[config.mk]
export PLATFORM = ihp-sg13g2
export DESIGN_NAME = mem_arbiter
export DESIGN_NICKNAME = d
export VERILOG_FILES = /design/src/rtl/mem_arbiter.sv
export SDC_FILE = /design/constraint.sdc
export NUM_CORES = 1
export LEC_CHECK = 0
export ABC_CLOCK_PERIOD_IN_PS = 1000
export BUFFER_PORTS_ARGS = -buffer_cell sg13g2_buf_2
export CAP_MARGIN = 20
export CORE_ASPECT_RATIO = 0.8
export CORE_MARGIN = 24
export CORE_UTILIZATION = 39
export DETAILED_ROUTE_END_ITERATION = 7
export PLACE_DENSITY = 0.86
export SLEW_MARGIN = 20
export SYNTH_ARGS = -nofsm -noshare
export SYNTH_HDL_FRONTEND = slang
export SYNTH_SLANG_ARGS = --single-unit
[constraint.sdc]
create_clock -name clk_i -period 1 [get_ports clk_i]
set_clock_uncertainty 0.1 [all_clocks]
set_input_delay 0.1 -clock clk_i [delete_from_list [all_inputs] [get_ports clk_i]]
set_output_delay 0.1 -clock clk_i [all_outputs]
set_load 0.03 [all_outputs]
[src/rtl/mem_arbiter.sv]
// rtl/mem_arbiter.sv - round-robin arbiter sharing one memory port between CPU and loader
module mem_arbiter #(
    parameter int ADDR_W = 8,
    parameter int DATA_W = 16
) (
    input  logic              clk_i,
    input  logic              rst_ni,
    input  logic              cpu_req_i,
    input  logic              cpu_we_i,
    input  logic [ADDR_W-1:0] cpu_addr_i,
    input  logic [DATA_W-1:0] cpu_wdata_i,
    output logic              cpu_ack_o,
    output logic              cpu_rvalid_o,
    output logic [DATA_W-1:0] cpu_rdata_o,
    input  logic              dbg_req_i,
    input  logic              dbg_we_i,
    input  logic [ADDR_W-1:0] dbg_addr_i,
    input  logic [DATA_W-1:0] dbg_wdata_i,
    output logic              dbg_ack_o,
    output logic              dbg_rvalid_o,
    output logic [DATA_W-1:0] dbg_rdata_o,
    input  logic              dbg_lock_i,
    output logic              mem_en_o,
    output logic              mem_we_o,
    output logic [ADDR_W-1:0] mem_addr_o,
    output logic [DATA_W-1:0] mem_wdata_o,
    input  logic [DATA_W-1:0] mem_rdata_i
);

    typedef enum logic [1:0] {IDLE, ISSUE_CPU, ISSUE_DBG} state_t;

    state_t            state_q, state_d;
    logic              last_grant_q, last_grant_d;  // 1 = loader granted last
    logic              mem_en_q, mem_en_d;
    logic              mem_we_q, mem_we_d;
    logic [ADDR_W-1:0] mem_addr_q, mem_addr_d;
    logic [DATA_W-1:0] mem_wdata_q, mem_wdata_d;
    logic              cpu_ack_q, cpu_ack_d;
    logic              dbg_ack_q, dbg_ack_d;
    logic              cpu_rvalid_q, cpu_rvalid_d;
    logic              dbg_rvalid_q, dbg_rvalid_d;
    logic              grant_cpu, grant_dbg;

    always_ff @(posedge clk_i or negedge rst_ni) begin
        if (!rst_ni) begin
            state_q      <= IDLE;
            last_grant_q <= 1'b1;
            mem_en_q     <= 1'b0;
            mem_we_q     <= 1'b0;
            mem_addr_q   <= '0;
            mem_wdata_q  <= '0;
            cpu_ack_q    <= 1'b0;
            dbg_ack_q    <= 1'b0;
            cpu_rvalid_q <= 1'b0;
            dbg_rvalid_q <= 1'b0;
        end else begin
            state_q      <= state_d;
            last_grant_q <= last_grant_d;
            mem_en_q     <= mem_en_d;
            mem_we_q     <= mem_we_d;
            mem_addr_q   <= mem_addr_d;
            mem_wdata_q  <= mem_wdata_d;
            cpu_ack_q    <= cpu_ack_d;
            dbg_ack_q    <= dbg_ack_d;
            cpu_rvalid_q <= cpu_rvalid_d;
            dbg_rvalid_q <= dbg_rvalid_d;
        end
    end

    always_comb begin
        state_d      = state_q;
        last_grant_d = last_grant_q;
        mem_en_d     = 1'b0;
        mem_we_d     = mem_we_q;
        mem_addr_d   = mem_addr_q;
        mem_wdata_d  = mem_wdata_q;
        cpu_ack_d    = 1'b0;
        dbg_ack_d    = 1'b0;
        grant_cpu    = 1'b0;
        grant_dbg    = 1'b0;
        // mem_we_q still holds the issuing access's direction during ISSUE_x
        cpu_rvalid_d = (state_q == ISSUE_CPU) && !mem_we_q;
        dbg_rvalid_d = (state_q == ISSUE_DBG) && !mem_we_q;

        case (state_q)
            IDLE: begin
                if (dbg_lock_i) begin
                    grant_dbg = dbg_req_i;
                end else if (cpu_req_i && dbg_req_i) begin
                    grant_cpu = last_grant_q;
                    grant_dbg = !last_grant_q;
                end else begin
                    grant_cpu = cpu_req_i;
                    grant_dbg = dbg_req_i;
                end

                if (grant_cpu) begin
                    state_d      = ISSUE_CPU;
                    last_grant_d = 1'b0;
                    mem_en_d     = 1'b1;
                    mem_we_d     = cpu_we_i;
                    mem_addr_d   = cpu_addr_i;
                    mem_wdata_d  = cpu_wdata_i;
                    cpu_ack_d    = 1'b1;
                end else if (grant_dbg) begin
                    state_d      = ISSUE_DBG;
                    last_grant_d = 1'b1;
                    mem_en_d     = 1'b1;
                    mem_we_d     = dbg_we_i;
                    mem_addr_d   = dbg_addr_i;
                    mem_wdata_d  = dbg_wdata_i;
                    dbg_ack_d    = 1'b1;
                end
            end
            ISSUE_CPU, ISSUE_DBG: state_d = IDLE;
            default:              state_d = IDLE;
        endcase
    end

    assign mem_en_o     = mem_en_q;
    assign mem_we_o     = mem_we_q;
    assign mem_addr_o   = mem_addr_q;
    assign mem_wdata_o  = mem_wdata_q;
    assign cpu_ack_o    = cpu_ack_q;
    assign dbg_ack_o    = dbg_ack_q;
    assign cpu_rvalid_o = cpu_rvalid_q;
    assign dbg_rvalid_o = dbg_rvalid_q;
    assign cpu_rdata_o  = mem_rdata_i;
    assign dbg_rdata_o  = mem_rdata_i;

endmodule
==> results of run 1 <==
==> repair_timing <==
item / CTS / global route
setup buffers: 3 / 1
resized for setup: 1 / 6
endpoints found under the setup margin: 25 / 26
pin swaps: 0 / 0
==> metrics by stage <==
step	util	area [µm²]	TNS [ps]	power, mW	setup slack (ps)
final	0.529	3950	-2010	3.93	-98.3
after global routing	0.529	3950	-4120	4.10	-191
after CTS	0.521	3900	-2010	3.95	-109
after detailed placement	0.493	3690	-1810	3.26	-110
after global placement	0.493	3690	-955	3.24	-60.9
after floorplan	-	3050	-79.4	2.94	-4.97
==> cells by family (layout without fill, tap and decap cells) <==
logic type,after synthesis,in the layout
compound gates,5,5
buf+inv,42,128
flops,33,33
mux,50,50
simple gates,7,7
==> flip-flops by register name (all words and copies together) (netlist names) <==
signal        cells
mem_wdata_o      16
mem_addr_o        8
state_q           2
cpu_ack_o         1
cpu_rvalid_o      1
dbg_ack_o         1
dbg_rvalid_o      1
last_grant_q      1
mem_en_o          1
mem_we_o          1
==> routing by layer <==
layer | part of all wire | track usage
Metal5 | 0 | 0
Metal3 | 0.48 | 0.0896
Metal2 | 0.51 | 0.114
Metal4 | 0.0058 | 0.00151
==> worst register-to-register path, stage by stage, from the launching register on <==
cell      delay (ps)
dfrbpq_2         200
inv_4             30
o21ai_1          150
buf_2            140
buf_8             90
mux2_1           160
mux2_1           110
==> worst paths after layout <==
path                                          start                          end  slack, ps  cells after the start
setup / recovery           last_grant_q$_DFFE_PN1P_    mem_addr_o[5]$_DFFE_PN0P_       -100                      6
hold / removal                               rst_ni       state_q[1]$_DFFE_PN0P_         30                      1
setup reg to reg           last_grant_q$_DFFE_PN1P_    mem_addr_o[5]$_DFFE_PN0P_       -100                      6
hold reg to reg              state_q[1]$_DFFE_PN0P_       cpu_rvalid_o$_DFF_PN0_        170                      1
max in group asynchronous                    rst_ni  mem_wdata_o[14]$_DFFE_PN0P_        490                      2
min in group clk_i                        dbg_req_i          dbg_ack_o$_DFF_PN0_         30                      4
==> power by group through the flow <==
stage               registers [mW]  logic, mW  clock network, mW
finish                        2.24       1.01              0.676
detailed placement            2.25       1.00                  0
global placement              2.26      0.980                  0
global route                  2.27       1.08              0.754
floorplan                     2.50      0.440                  0
CTS                           2.25       1.01              0.698
==> placed cells by master (no fill, tap or decap), types with 2 or more instances in the layout <==
master / count
dfrbpq_1: 32
inv_1: 10
nor2b_1: 2
buf_8: 8
inv_4: 2
buf_4: 9
o21ai_1: 2
buf_1: 9
a21oi_1: 2
mux2_1: 49
buf_2: 89
nor3_1: 2
==> layout make-up <==
cell class,instances,area share
multi-input cells,62,0.258
flip-flops and latches,33,0.409
repair buffers,107,0.280
clock inverters,7,0.00964
clock buffers,9,0.0330
inverters,5,0.00964
==> results by group, run 1 <==
Status
  – Status: finished with violations
  – Failing checks: setup timing

Setup path
  – Setup Crit Path Kind: flip-flop to flip-flop
  – CP top delay family: multiplexers
  – Required time of the critical path: 1000 ps
  – CP arrival: ~1100 ps
  – Worst path slowest cell: dfrbpq_2
  – Sequence of cells on the critical path: inv_4, o21ai_1, buf_2, buf_8, mux2_1, mux2_1
  – Worst path bufs/invs: 3
  – Critical Path End Type: flip-flop
  – Startpoint types: flip-flop
  – Crit-path max cell delay: 200 ps
  – Most common cell on crit path: mux2_1
  – CP Max Fanout: 8

STA
  – Max Freq: just over 900 MHz
  – Final Slew Violations: 0
  – Max-fanout violation count: 0
  – Final setup violation count: 25
  – Worst slew pin tran: about 210 ps
  – Max_slew headroom: 0.918
  – Tcrit/Tclk final: 1.10
  – RSZ-0062 raised after global routing: true
  – Final Critical Period: 1100 ps
  – Setup ws final: -98.3 ps
  – Hold Worst Slack: roughly 32 ps
  – Final Hold Viols: 0

Logic synthesis
  – Post-Syn Nets: 208
  – Mux cell area share after synthesis: 0.298
  – Library cells used by synthesis: 17
  – Post-synthesis sequential area ratio: 0.530
  – Post-synthesis compound-gate area fraction: 0.0161
  – Share of the synthesized area in the top cell type: 0.530
  – Warnings from Yosys: 1
  – Most used DFF post-synth: dfrbpq_1
  – Most frequent cell after synthesis: mux2_1
  – Dominant cells by area after synthesis: dfrbpq_1 53%, mux2_1 29%, buf_1 7.6%
  – Largest family of logic cells by synthesized area: multiplexers
  – Post-synthesis simple-gate area fraction: 0.0208
  – Synth Cell Area: roughly 0.003 mm²
  – Post-synth top area cell: dfrbpq_1
  – Post-synth top cells: 49 x mux2_1, 33 x dfrbpq_1, 32 x buf_1
  – Gate Count Post-Synth: about 140
  – #FFs+latches synth: 33
  – Mean Syn Cell Area: about 22 µm²
  – XOR/XNOR share of the synthesized area: 0

Global routing
  – Number of global-route vias before repair: approximately 1400
  – Initial antenna violation count: 0
  – Total gr overflow: 0
  – First-pass GRT wire length: between 9000 and 10000 µm
  – Largest net degree at the start of global routing: 9
  – All-layer global routing usage: 0.0505

CTS
  – Clock Tree Buf Depth: 2
  – Hold buffer count at cts: 0
  – Clock sink count: 33
  – H-tree depth: 3
  – Num CTS Buffers: 9
  – Worst-skew pair later-pin latency: roughly 220 ps
  – Clk slew on worst S/H paths: 40 ps
  – CTS root buf: buf_4
  – CTS tree: built

Drt
  – Avg WL per Cell: about 30 µm
  – Vias: approximately 1200
  – Drt drc: 0
  – Metal4 routed WL: roughly 40 µm
  – Routed wl Metal3: approximately 3300 µm
  – Final wirelength: 6770 µm
  – Violation count after the first detailed-route iteration: 25
  – Drt first pass iters: 4
  – Antenna Violating Nets Remaining: 0
  – Wl on Metal2: roughly 3500 µm
  – Via density: between 5 and 6

Floorplanning
  – Initial Util: 0.408
  – Core area: about 0.0075 mm²
  – Die area: 0.0187 mm²
  – Vert. Die Dim: ~130 µm
  – Die Span X: around 150 µm
  – Tapcells: 0
  – Rows: 20
  – Num ports: about 130

Power
  – Pleak: 252 nW
  – Int Pwr: approximately 3 mW
  – Clock network power share: 0.172
  – Switch Pwr: between 0.9 and 1 mW
  – Share of total power in sequential cells: 0.571
  – Sw frac: 0.236
  – Combinational group share of total power: 0.257
  – PD cells: roughly 990 mW/mm²
  – Max rail drop VDD: between 4 and 5 mV

Placement
  – IO Port Bufs: 84
  – GPL Wtd Cong: ~0.58
  – DP HPWL: ~5500 µm
  – Placed Instances: about 200

Finish
  – Multi-input logic area: approximately 0.001 mm²
  – Fin nets: between 200 and 300
  – Area Growth Syn to Fin: 29.5%
  – Non-filler cells, final: ~220
  – Number of diodes: 0
  – Layout cell share with drive strength beyond 1: 0.502
  – Register area: 0.00162 mm²
  – Filler instances: 410

Worst hold path
  – Hold WC Path Type: input port to asynchronous set/reset pin

Job
  – Max cap viols: 0
Power figures use the tool's default switching activity.
==> run 2, diff against run 1 <==
--- a/config.mk
+++ b/config.mk
@@ -13,6 +13,8 @@
 export CORE_UTILIZATION = 39
 export DETAILED_ROUTE_END_ITERATION = 7
 export PLACE_DENSITY = 0.86
+export RECOVER_POWER = 100
+export SETUP_SLACK_MARGIN = 0.15
 export SLEW_MARGIN = 20
 export SYNTH_ARGS = -nofsm -noshare
 export SYNTH_HDL_FRONTEND = slang
==> run 2 against run 1 <==
  * The run still ends with setup timing unresolved
  * Cell area shrank 1.2%
  * Die area is the same
  * Final cell count grew 2.2%
  * Sequential share of layout area grew 0.51 points
  * Worst hold slack lost 12 ps
  * Count of clock-buffer cells in the layout is the same
  * Sequential power is essentially flat
  * Combinational power shrank 5%
  * Power shrank 1.9%
  * Clock power shrank 3%
  * Critical path depth is the same
  * Fmax grew 0.62%
  * Largest cell class unchanged
  * Highest routed layer unchanged
==> results by group, run 2 (synthesized netlist as in run 1, its figures left out) <==
Drt
  – Via density: 5.20 (about the same)
  – Violation count after the first detailed-route iteration: 48 (was 25)
  – Drt drc: 0 (unchanged)
  – Final wirelength: 6650 µm (was 6770 µm)
  – Drt first pass iters: 4 (unchanged)
  – Vias: 1185 (was 1159)
  – Antenna Violating Nets Remaining: 0 (unchanged)
  – Avg WL per Cell: 29.1 µm (was 30.3 µm)

Finish
  – Area Growth Syn to Fin: 27.9% (was 29.5%)
  – Number of diodes: 0 (unchanged)
  – Layout cell share with drive strength beyond 1: 0.338 (was 0.502)
  – Multi-input logic area: 0.00103 mm² (was 0.00102 mm²)
  – Highest-count cells in the layout ignoring fill and taps: 54 x buf_2, 49 x mux2_1, 49 x buf_1, 32 x dfrbpq_1, 11 x buf_4 (was 89 x buf_2, 49 x mux2_1, 32 x dfrbpq_1, 10 x inv_1)
  – Leading cell type in the layout, fill and taps excluded: buf_2 (unchanged)
  – Register area: 0.00162 mm² (unchanged)
  – Max reg flops: 16 (unchanged)
  – Fin nets: 294 (was 289)
  – Filler instances: 452 (was 410)
  – Non-filler cells, final: 228 (was 223)
  – Utilization after layout: 0.522 (was 0.529)

STA
  – Max-fanout violation count: 0 (unchanged)
  – Hold Worst Slack: 19.2 ps (was 31.6 ps)
  – RSZ-0062 raised after global routing: true (unchanged)
  – Final setup violation count: 25 (unchanged)
  – Final Slew Violations: 0 (unchanged)
  – Final Critical Period: 1090 ps (was 1100 ps)
  – Worst slew pin tran: 227 ps (was 206 ps)
  – Tcrit/Tclk final: 1.09 (was 1.10)
  – Max_slew headroom: 0.909 (was 0.918)
  – Final Hold Viols: 0 (unchanged)
  – Setup ws final: -91.5 ps (was -98.3 ps)
  – Max Freq: 916 MHz (was 911 MHz)

Global routing
  – First-pass GRT wire length: 9500 µm (was 9780 µm)
  – All-layer global routing usage: 0.0492 (was 0.0505)
  – Total gr overflow: 0 (unchanged)
  – Initial antenna violation count: 0 (unchanged)
  – Number of global-route vias before repair: 1327 (was 1380)
  – Largest net degree at the start of global routing: 9 (unchanged)

CTS
  – CTS tree: built (unchanged)
  – CTS root buf: buf_4 (unchanged)
  – Clk slew on worst S/H paths: 40 ps (about the same)
  – Worst-skew pair later-pin latency: 220 ps (about the same)
  – Clock sink count: 33 (unchanged)
  – Clock Tree Buf Depth: 2 (unchanged)
  – Num CTS Buffers: 9 (unchanged)
  – H-tree depth: 3 (unchanged)

Setup path
  – CP arrival: 1090 ps (was 1100 ps)
  – CP Max Fanout: 6 (was 8)
  – Most common cell on crit path: mux2_1 (unchanged)
  – Setup Crit Path Kind: flip-flop to flip-flop (unchanged)
  – Sequence of cells on the critical path: inv_4, o21ai_1, buf_4, buf_1, mux2_1, mux2_1 (was inv_4, o21ai_1, buf_2, buf_8, mux2_1, mux2_1)
  – Required time of the critical path: 1000 ps (about the same)
  – Critical Path End Type: flip-flop (unchanged)
  – Worst path slowest cell: dfrbpq_2 (unchanged)
  – Crit-path max cell delay: 200 ps (about the same)
  – Startpoint types: flip-flop (unchanged)

Floorplanning
  – Tapcells: 0 (unchanged)
  – Vert. Die Dim: 127 µm (unchanged)
  – Die Span X: 147 µm (unchanged)
  – Core area: 0.00748 mm² (unchanged)
  – Rows: 20 (unchanged)
  – Num ports: 133 (unchanged)
  – Initial Util: 0.408 (unchanged)
  – Die area: 0.0187 mm² (unchanged)

Placement
  – DP HPWL: 5440 µm (was 5540 µm)
  – Placed Instances: 204 (was 203)
  – GPL Wtd Cong: 0.569 (was 0.576)
  – IO Port Bufs: 84 (unchanged)

Worst hold path
  – Hold WC Path Type: input port to flip-flop (was input port to asynchronous set/reset pin)

Job
  – Max cap viols: 0 (unchanged)

Power
  – Max rail drop VDD: 7.23 mV (was 4.76 mV)
  – Pleak: 244 nW (was 252 nW)
  – Total power: 3.85 mW (was 3.93 mW)
  – PD cells: 986 mW/mm² (was 993 mW/mm²)

Status
  – Status: finished with violations (unchanged)
  – Failing checks: setup timing (unchanged)
[run 2: cell count changes in the layout (fill, tap and decap cells not counted)]
cell	change
buf_1	+40
buf_2	-35
buf_4	+2
buf_8	-3
dlygate4sd3_1	+1
nor2b_1	-1
nor2b_2	+1
[run 2: final cells by class]
cell class,instances,share of cell area
Sequential cell,33,0.414
Inverter,5,0.00976
Clock buffer,9,0.0335
Clock inverter,7,0.00976
Timing Repair Buffer,112,0.270
Multi-Input combinational cell,62,0.263
[run 2: final timing paths]
path | depth (start not counted) | end | startpoint | slack (ps)
max in group asynchronous | 2 | mem_addr_o[6]$_DFFE_PN0P_ | rst_ni | 320
min in group asynchronous | 2 | mem_wdata_o[1]$_DFFE_PN0P_ | rst_ni | 180
max reg2reg | 6 | mem_addr_o[6]$_DFFE_PN0P_ | last_grant_q$_DFFE_PN1P_ | -90
min reg2reg | 1 | dbg_rvalid_o$_DFF_PN0_ | state_q[0]$_DFFE_PN0P_ | 170
max | 6 | mem_addr_o[6]$_DFFE_PN0P_ | last_grant_q$_DFFE_PN1P_ | -90
min | 3 | dbg_ack_o$_DFF_PN0_ | dbg_lock_i | 20
[run 2: metrics by stage]
stage	TNS, ps	area [µm²]	setup WS (ps)
after floorplan	-79.4	3060	-4.97
after global placement	-778	3680	-47.2
after detailed placement	-1250	3680	-92.1
after CTS	-1540	3920	-88.6
after global routing	-3100	3900	-166
final	-1560	3900	-91.5
[run 2: routing by layer]
metal	wire, µm	GRT usage	part of all wire
Metal5	0	0	0
Metal4	48	0.00151	0.0072
Metal3	3400	0.0917	0.51
Metal2	3200	0.105	0.48
[run 2: power breakdown]
group          switching [mW]  internal [mW]  total [mW]
Combinational           0.510          0.449       0.959
Sequential             0.0878           2.15        2.23
Clock                   0.309          0.350       0.659
Total                   0.907           2.94        3.85
[run 2: critical path: cells and delay by family (launching register included)]
| kind | cells | cell delay, ps |
|---|---|---|
| AO/OA/AOI/OAI | 1 | 120 |
| buffers and inverters | 3 | 270 |
| flip-flops | 1 | 200 |
| multiplexers | 2 | 290 |
[run 2: what timing repair did]
action / in CTS / in global routing
hold buffers: 1 / 0
pin swaps: 0 / 0
setup buffers: 2 / 5
endpoints found under the hold margin: 1 / 0
resized for setup: 4 / 1
endpoints found under the setup margin: 26 / 29
==> run 3, diff against run 2 <==
--- a/config.mk
+++ b/config.mk
@@ -8,7 +8,6 @@
 export ABC_CLOCK_PERIOD_IN_PS = 1000
 export BUFFER_PORTS_ARGS = -buffer_cell sg13g2_buf_2
 export CAP_MARGIN = 20
-export CORE_ASPECT_RATIO = 0.8
 export CORE_MARGIN = 24
 export CORE_UTILIZATION = 39
 export DETAILED_ROUTE_END_ITERATION = 7
==> run 3 against run 2 <==
  * Global-route usage fell by 0.12 points
  * Critical endpoint is now mem_addr_o[0]$_DFFE_PN0P_
  * Non-clock buffer count fell by 5
  * Critical path depth did not move
  * Worst setup slack got worse by 22 ps
  * Die area fell by 0.28%
  * Final cell count fell by 2.2%
  * Utilization rose by 0.24 points
  * Routed wire length fell by 3.4%
  * The flow still finishes with violations (setup timing)
==> results by group, run 3 (synthesized netlist as in run 1, its figures left out) <==
Setup path
  – Critical Path End Type: flip-flop (unchanged)
  – CP Max Fanout: 8 (was 6)
  – Crit-path max cell delay: 200 ps (about the same)
  – Sequence of cells on the critical path: inv_4, o21ai_1, buf_2, buf_8, mux2_1, mux2_1 (was inv_4, o21ai_1, buf_4, buf_1, mux2_1, mux2_1)
  – Worst path slowest cell: dfrbpq_2 (unchanged)
  – Setup Crit Path Kind: flip-flop to flip-flop (unchanged)
  – Startpoint types: flip-flop (unchanged)
  – CP top delay family: buffers and inverters (was multiplexers)
  – CP arrival: 1120 ps (was 1090 ps)
  – Required time of the critical path: 1000 ps (about the same)
  – Most common cell on crit path: mux2_1 (unchanged)
  – Worst path bufs/invs: 3 (unchanged)

Drt
  – Drt drc: 0 (unchanged)
  – Final wirelength: 6420 µm (was 6650 µm)
  – Antenna Violating Nets Remaining: 0 (unchanged)
  – Avg WL per Cell: 28.8 µm (was 29.1 µm)
  – Violation count after the first detailed-route iteration: 37 (was 48)
  – Via density: 4.88 (was 5.20)
  – Drt first pass iters: 4 (unchanged)
  – Vias: 1089 (was 1185)

Power
  – Total power: 3.84 mW (was 3.85 mW)
  – Clock network power share: 0.174 (was 0.171)
  – PD cells: 997 mW/mm² (was 986 mW/mm²)
  – Sw frac: 0.236 (was 0.235)
  – Share of total power in sequential cells: 0.581 (was 0.580)
  – Combinational group share of total power: 0.245 (was 0.249)
  – Int Pwr: 2.94 mW (about the same)
  – Max rail drop VDD: 5.55 mV (was 7.23 mV)
  – Switch Pwr: 0.906 mW (was 0.907 mW)
  – Pleak: 246 nW (was 244 nW)

Floorplanning
  – Tapcells: 0 (unchanged)
  – Initial Util: 0.416 (was 0.408)
  – Num ports: 133 (unchanged)
  – Rows: 22 (was 20)
  – Vert. Die Dim: 136 µm (was 127 µm)
  – Die area: 0.0186 mm² (was 0.0187 mm²)
  – Die Span X: 136 µm (was 147 µm)
  – Core area: 0.00734 mm² (was 0.00748 mm²)

Finish
  – Area Growth Syn to Fin: 26.3% (was 27.9%)
  – Max reg flops: 16 (unchanged)
  – Design area: 0.00385 mm² (was 0.00390 mm²)
  – Leading cell type in the layout, fill and taps excluded: buf_2 (unchanged)
  – Layout cell share with drive strength beyond 1: 0.345 (was 0.338)
  – Filler instances: 410 (was 452)
  – Number of diodes: 0 (unchanged)
  – Highest-count cells in the layout ignoring fill and taps: 55 x buf_2, 49 x mux2_1, 45 x buf_1, 32 x dfrbpq_1 (was 54 x buf_2, 49 x mux2_1, 49 x buf_1, 32 x dfrbpq_1, 11 x buf_4)
  – Fin nets: 289 (was 294)

Job
  – Max cap viols: 0 (unchanged)

STA
  – Worst slew pin tran: 219 ps (was 227 ps)
  – Max_slew headroom: 0.913 (was 0.909)
  – Hold Worst Slack: 16.0 ps (was 19.2 ps)
  – Final Slew Violations: 0 (unchanged)
  – Final setup violation count: 25 (unchanged)
  – Final Hold Viols: 0 (unchanged)
  – Setup ws final: -113 ps (was -91.5 ps)
  – Final Critical Period: 1110 ps (was 1090 ps)
  – Max Freq: 898 MHz (was 916 MHz)
  – Max-fanout violation count: 0 (unchanged)
  – Tcrit/Tclk final: 1.11 (was 1.09)
  – RSZ-0062 raised after global routing: true (unchanged)

CTS
  – Worst-skew pair later-pin latency: 220 ps (about the same)
  – Clock sink count: 33 (unchanged)
  – H-tree depth: 3 (unchanged)
  – Clk slew on worst S/H paths: 40 ps (about the same)
  – Clock Tree Buf Depth: 2 (unchanged)
  – CTS tree: built (unchanged)
  – Num CTS Buffers: 9 (unchanged)
  – CTS root buf: buf_4 (unchanged)

Global routing
  – Metal3 Use GR: 0.0835 (was 0.0917)
  – Initial antenna violation count: 0 (unchanged)
  – Number of global-route vias before repair: 1275 (was 1327)
  – Metal2 Usage GRT: 0.111 (was 0.105)
  – GRT Max-Usage Layer: Metal2 (unchanged)
  – First-pass GRT wire length: 9240 µm (was 9500 µm)
  – All-layer global routing usage: 0.0480 (was 0.0492)
  – Largest net degree at the start of global routing: 9 (unchanged)
  – Metal4 usage: 0.000252 (was 0.00151)
  – Total gr overflow: 0 (unchanged)

Placement
  – Area after DPL: 0.00374 mm² (was 0.00368 mm²)
  – DP HPWL: 5310 µm (was 5440 µm)
  – GPL Wtd Cong: 0.534 (was 0.569)
  – Post-placement setup slack: -126 ps (was -92.1 ps)
  – IO Port Bufs: 84 (unchanged)

Status
  – Status: finished with violations (unchanged)
  – Failing checks: setup timing (unchanged)

Worst hold path
  – Hold WC Path Type: input port to flip-flop (unchanged)
run 3: changes by cell type in the layout (fill, tap and decap cells not counted):
| cell | change |
|---|---|
| dlygate4sd3_1 | -1 |
| buf_4 | -1 |
| buf_1 | -4 |
| buf_2 | +1 |
run 3: power by group through the flow:
stage / combinational [mW] / clock (mW) / sequential (mW)
finish: 0.940 / 0.670 / 2.23
global route: 1.02 / 0.757 / 2.25
CTS: 1.02 / 0.693 / 2.24
detailed placement: 1.01 / 0 / 2.26
global placement: 1.00 / 0 / 2.25
floorplan: 0.440 / 0 / 2.50
run 3: repair_timing:
item                       CTS  global route
gates cloned                 0             0
setup buffers                2             2
resized for setup            1             2
pin swaps                    0             0
setup endpoints to repair   27            29
hold endpoints to repair     0             0
hold buffers                 0             0
run 3: path summary, 6_finish.rpt:
kind	from	slack, ps	depth (start not counted)	end
worst max-delay path	last_grant_q$_DFFE_PN1P_	-110	6	mem_addr_o[0]$_DFFE_PN0P_
worst min-delay path	dbg_req_i	20	4	dbg_ack_o$_DFF_PN0_
worst max register to register	last_grant_q$_DFFE_PN1P_	-110	6	mem_addr_o[0]$_DFFE_PN0P_
worst min register to register	state_q[1]$_DFFE_PN0P_	170	1	cpu_rvalid_o$_DFF_PN0_
max in group asynchronous	rst_ni	170	3	dbg_rvalid_o$_DFF_PN0_
min in group asynchronous	rst_ni	100	1	mem_en_o$_DFF_PN0_
run 3: layout make-up:
class | instances | area (µm²) | share of cell area
Clock buffer | 9 | 131 | 0.0339
Clock inverter | 7 | 38.1 | 0.00989
Inverter | 5 | 38.1 | 0.00989
Multi-Input combinational cell | 62 | 1030 | 0.266
Sequential cell | 33 | 1620 | 0.420
Timing Repair Buffer | 107 | 1000 | 0.260
run 3: metal layers:
metal | part of all wire | routed length (µm) | vias to the layer above
Metal5 | 0 | 0 | -
Metal4 | 0.0016 | 10 | 0
Metal3 | 0.49 | 3150 | 8
Metal2 | 0.51 | 3260 | 451
Metal1 | - | - | 630
run 3: stage by stage:
| step | util | std cells | setup TNS [ps] |
|---|---|---|---|
| CTS | 0.534 | 221 | -2420 |
| global placement | 0.509 | 203 | -1000 |
| floorplan | - | 137 | -79.4 |
| finish | 0.525 | 223 | -2300 |
| detailed placement | 0.509 | 203 | -2250 |
| global route | 0.525 | 223 | -3750 |
run 3: worst min-delay path: cells and delay by family:
family	cells	cell delay (ps)
simple gates	1	50
buf+inv	2	130
compound gates	1	30
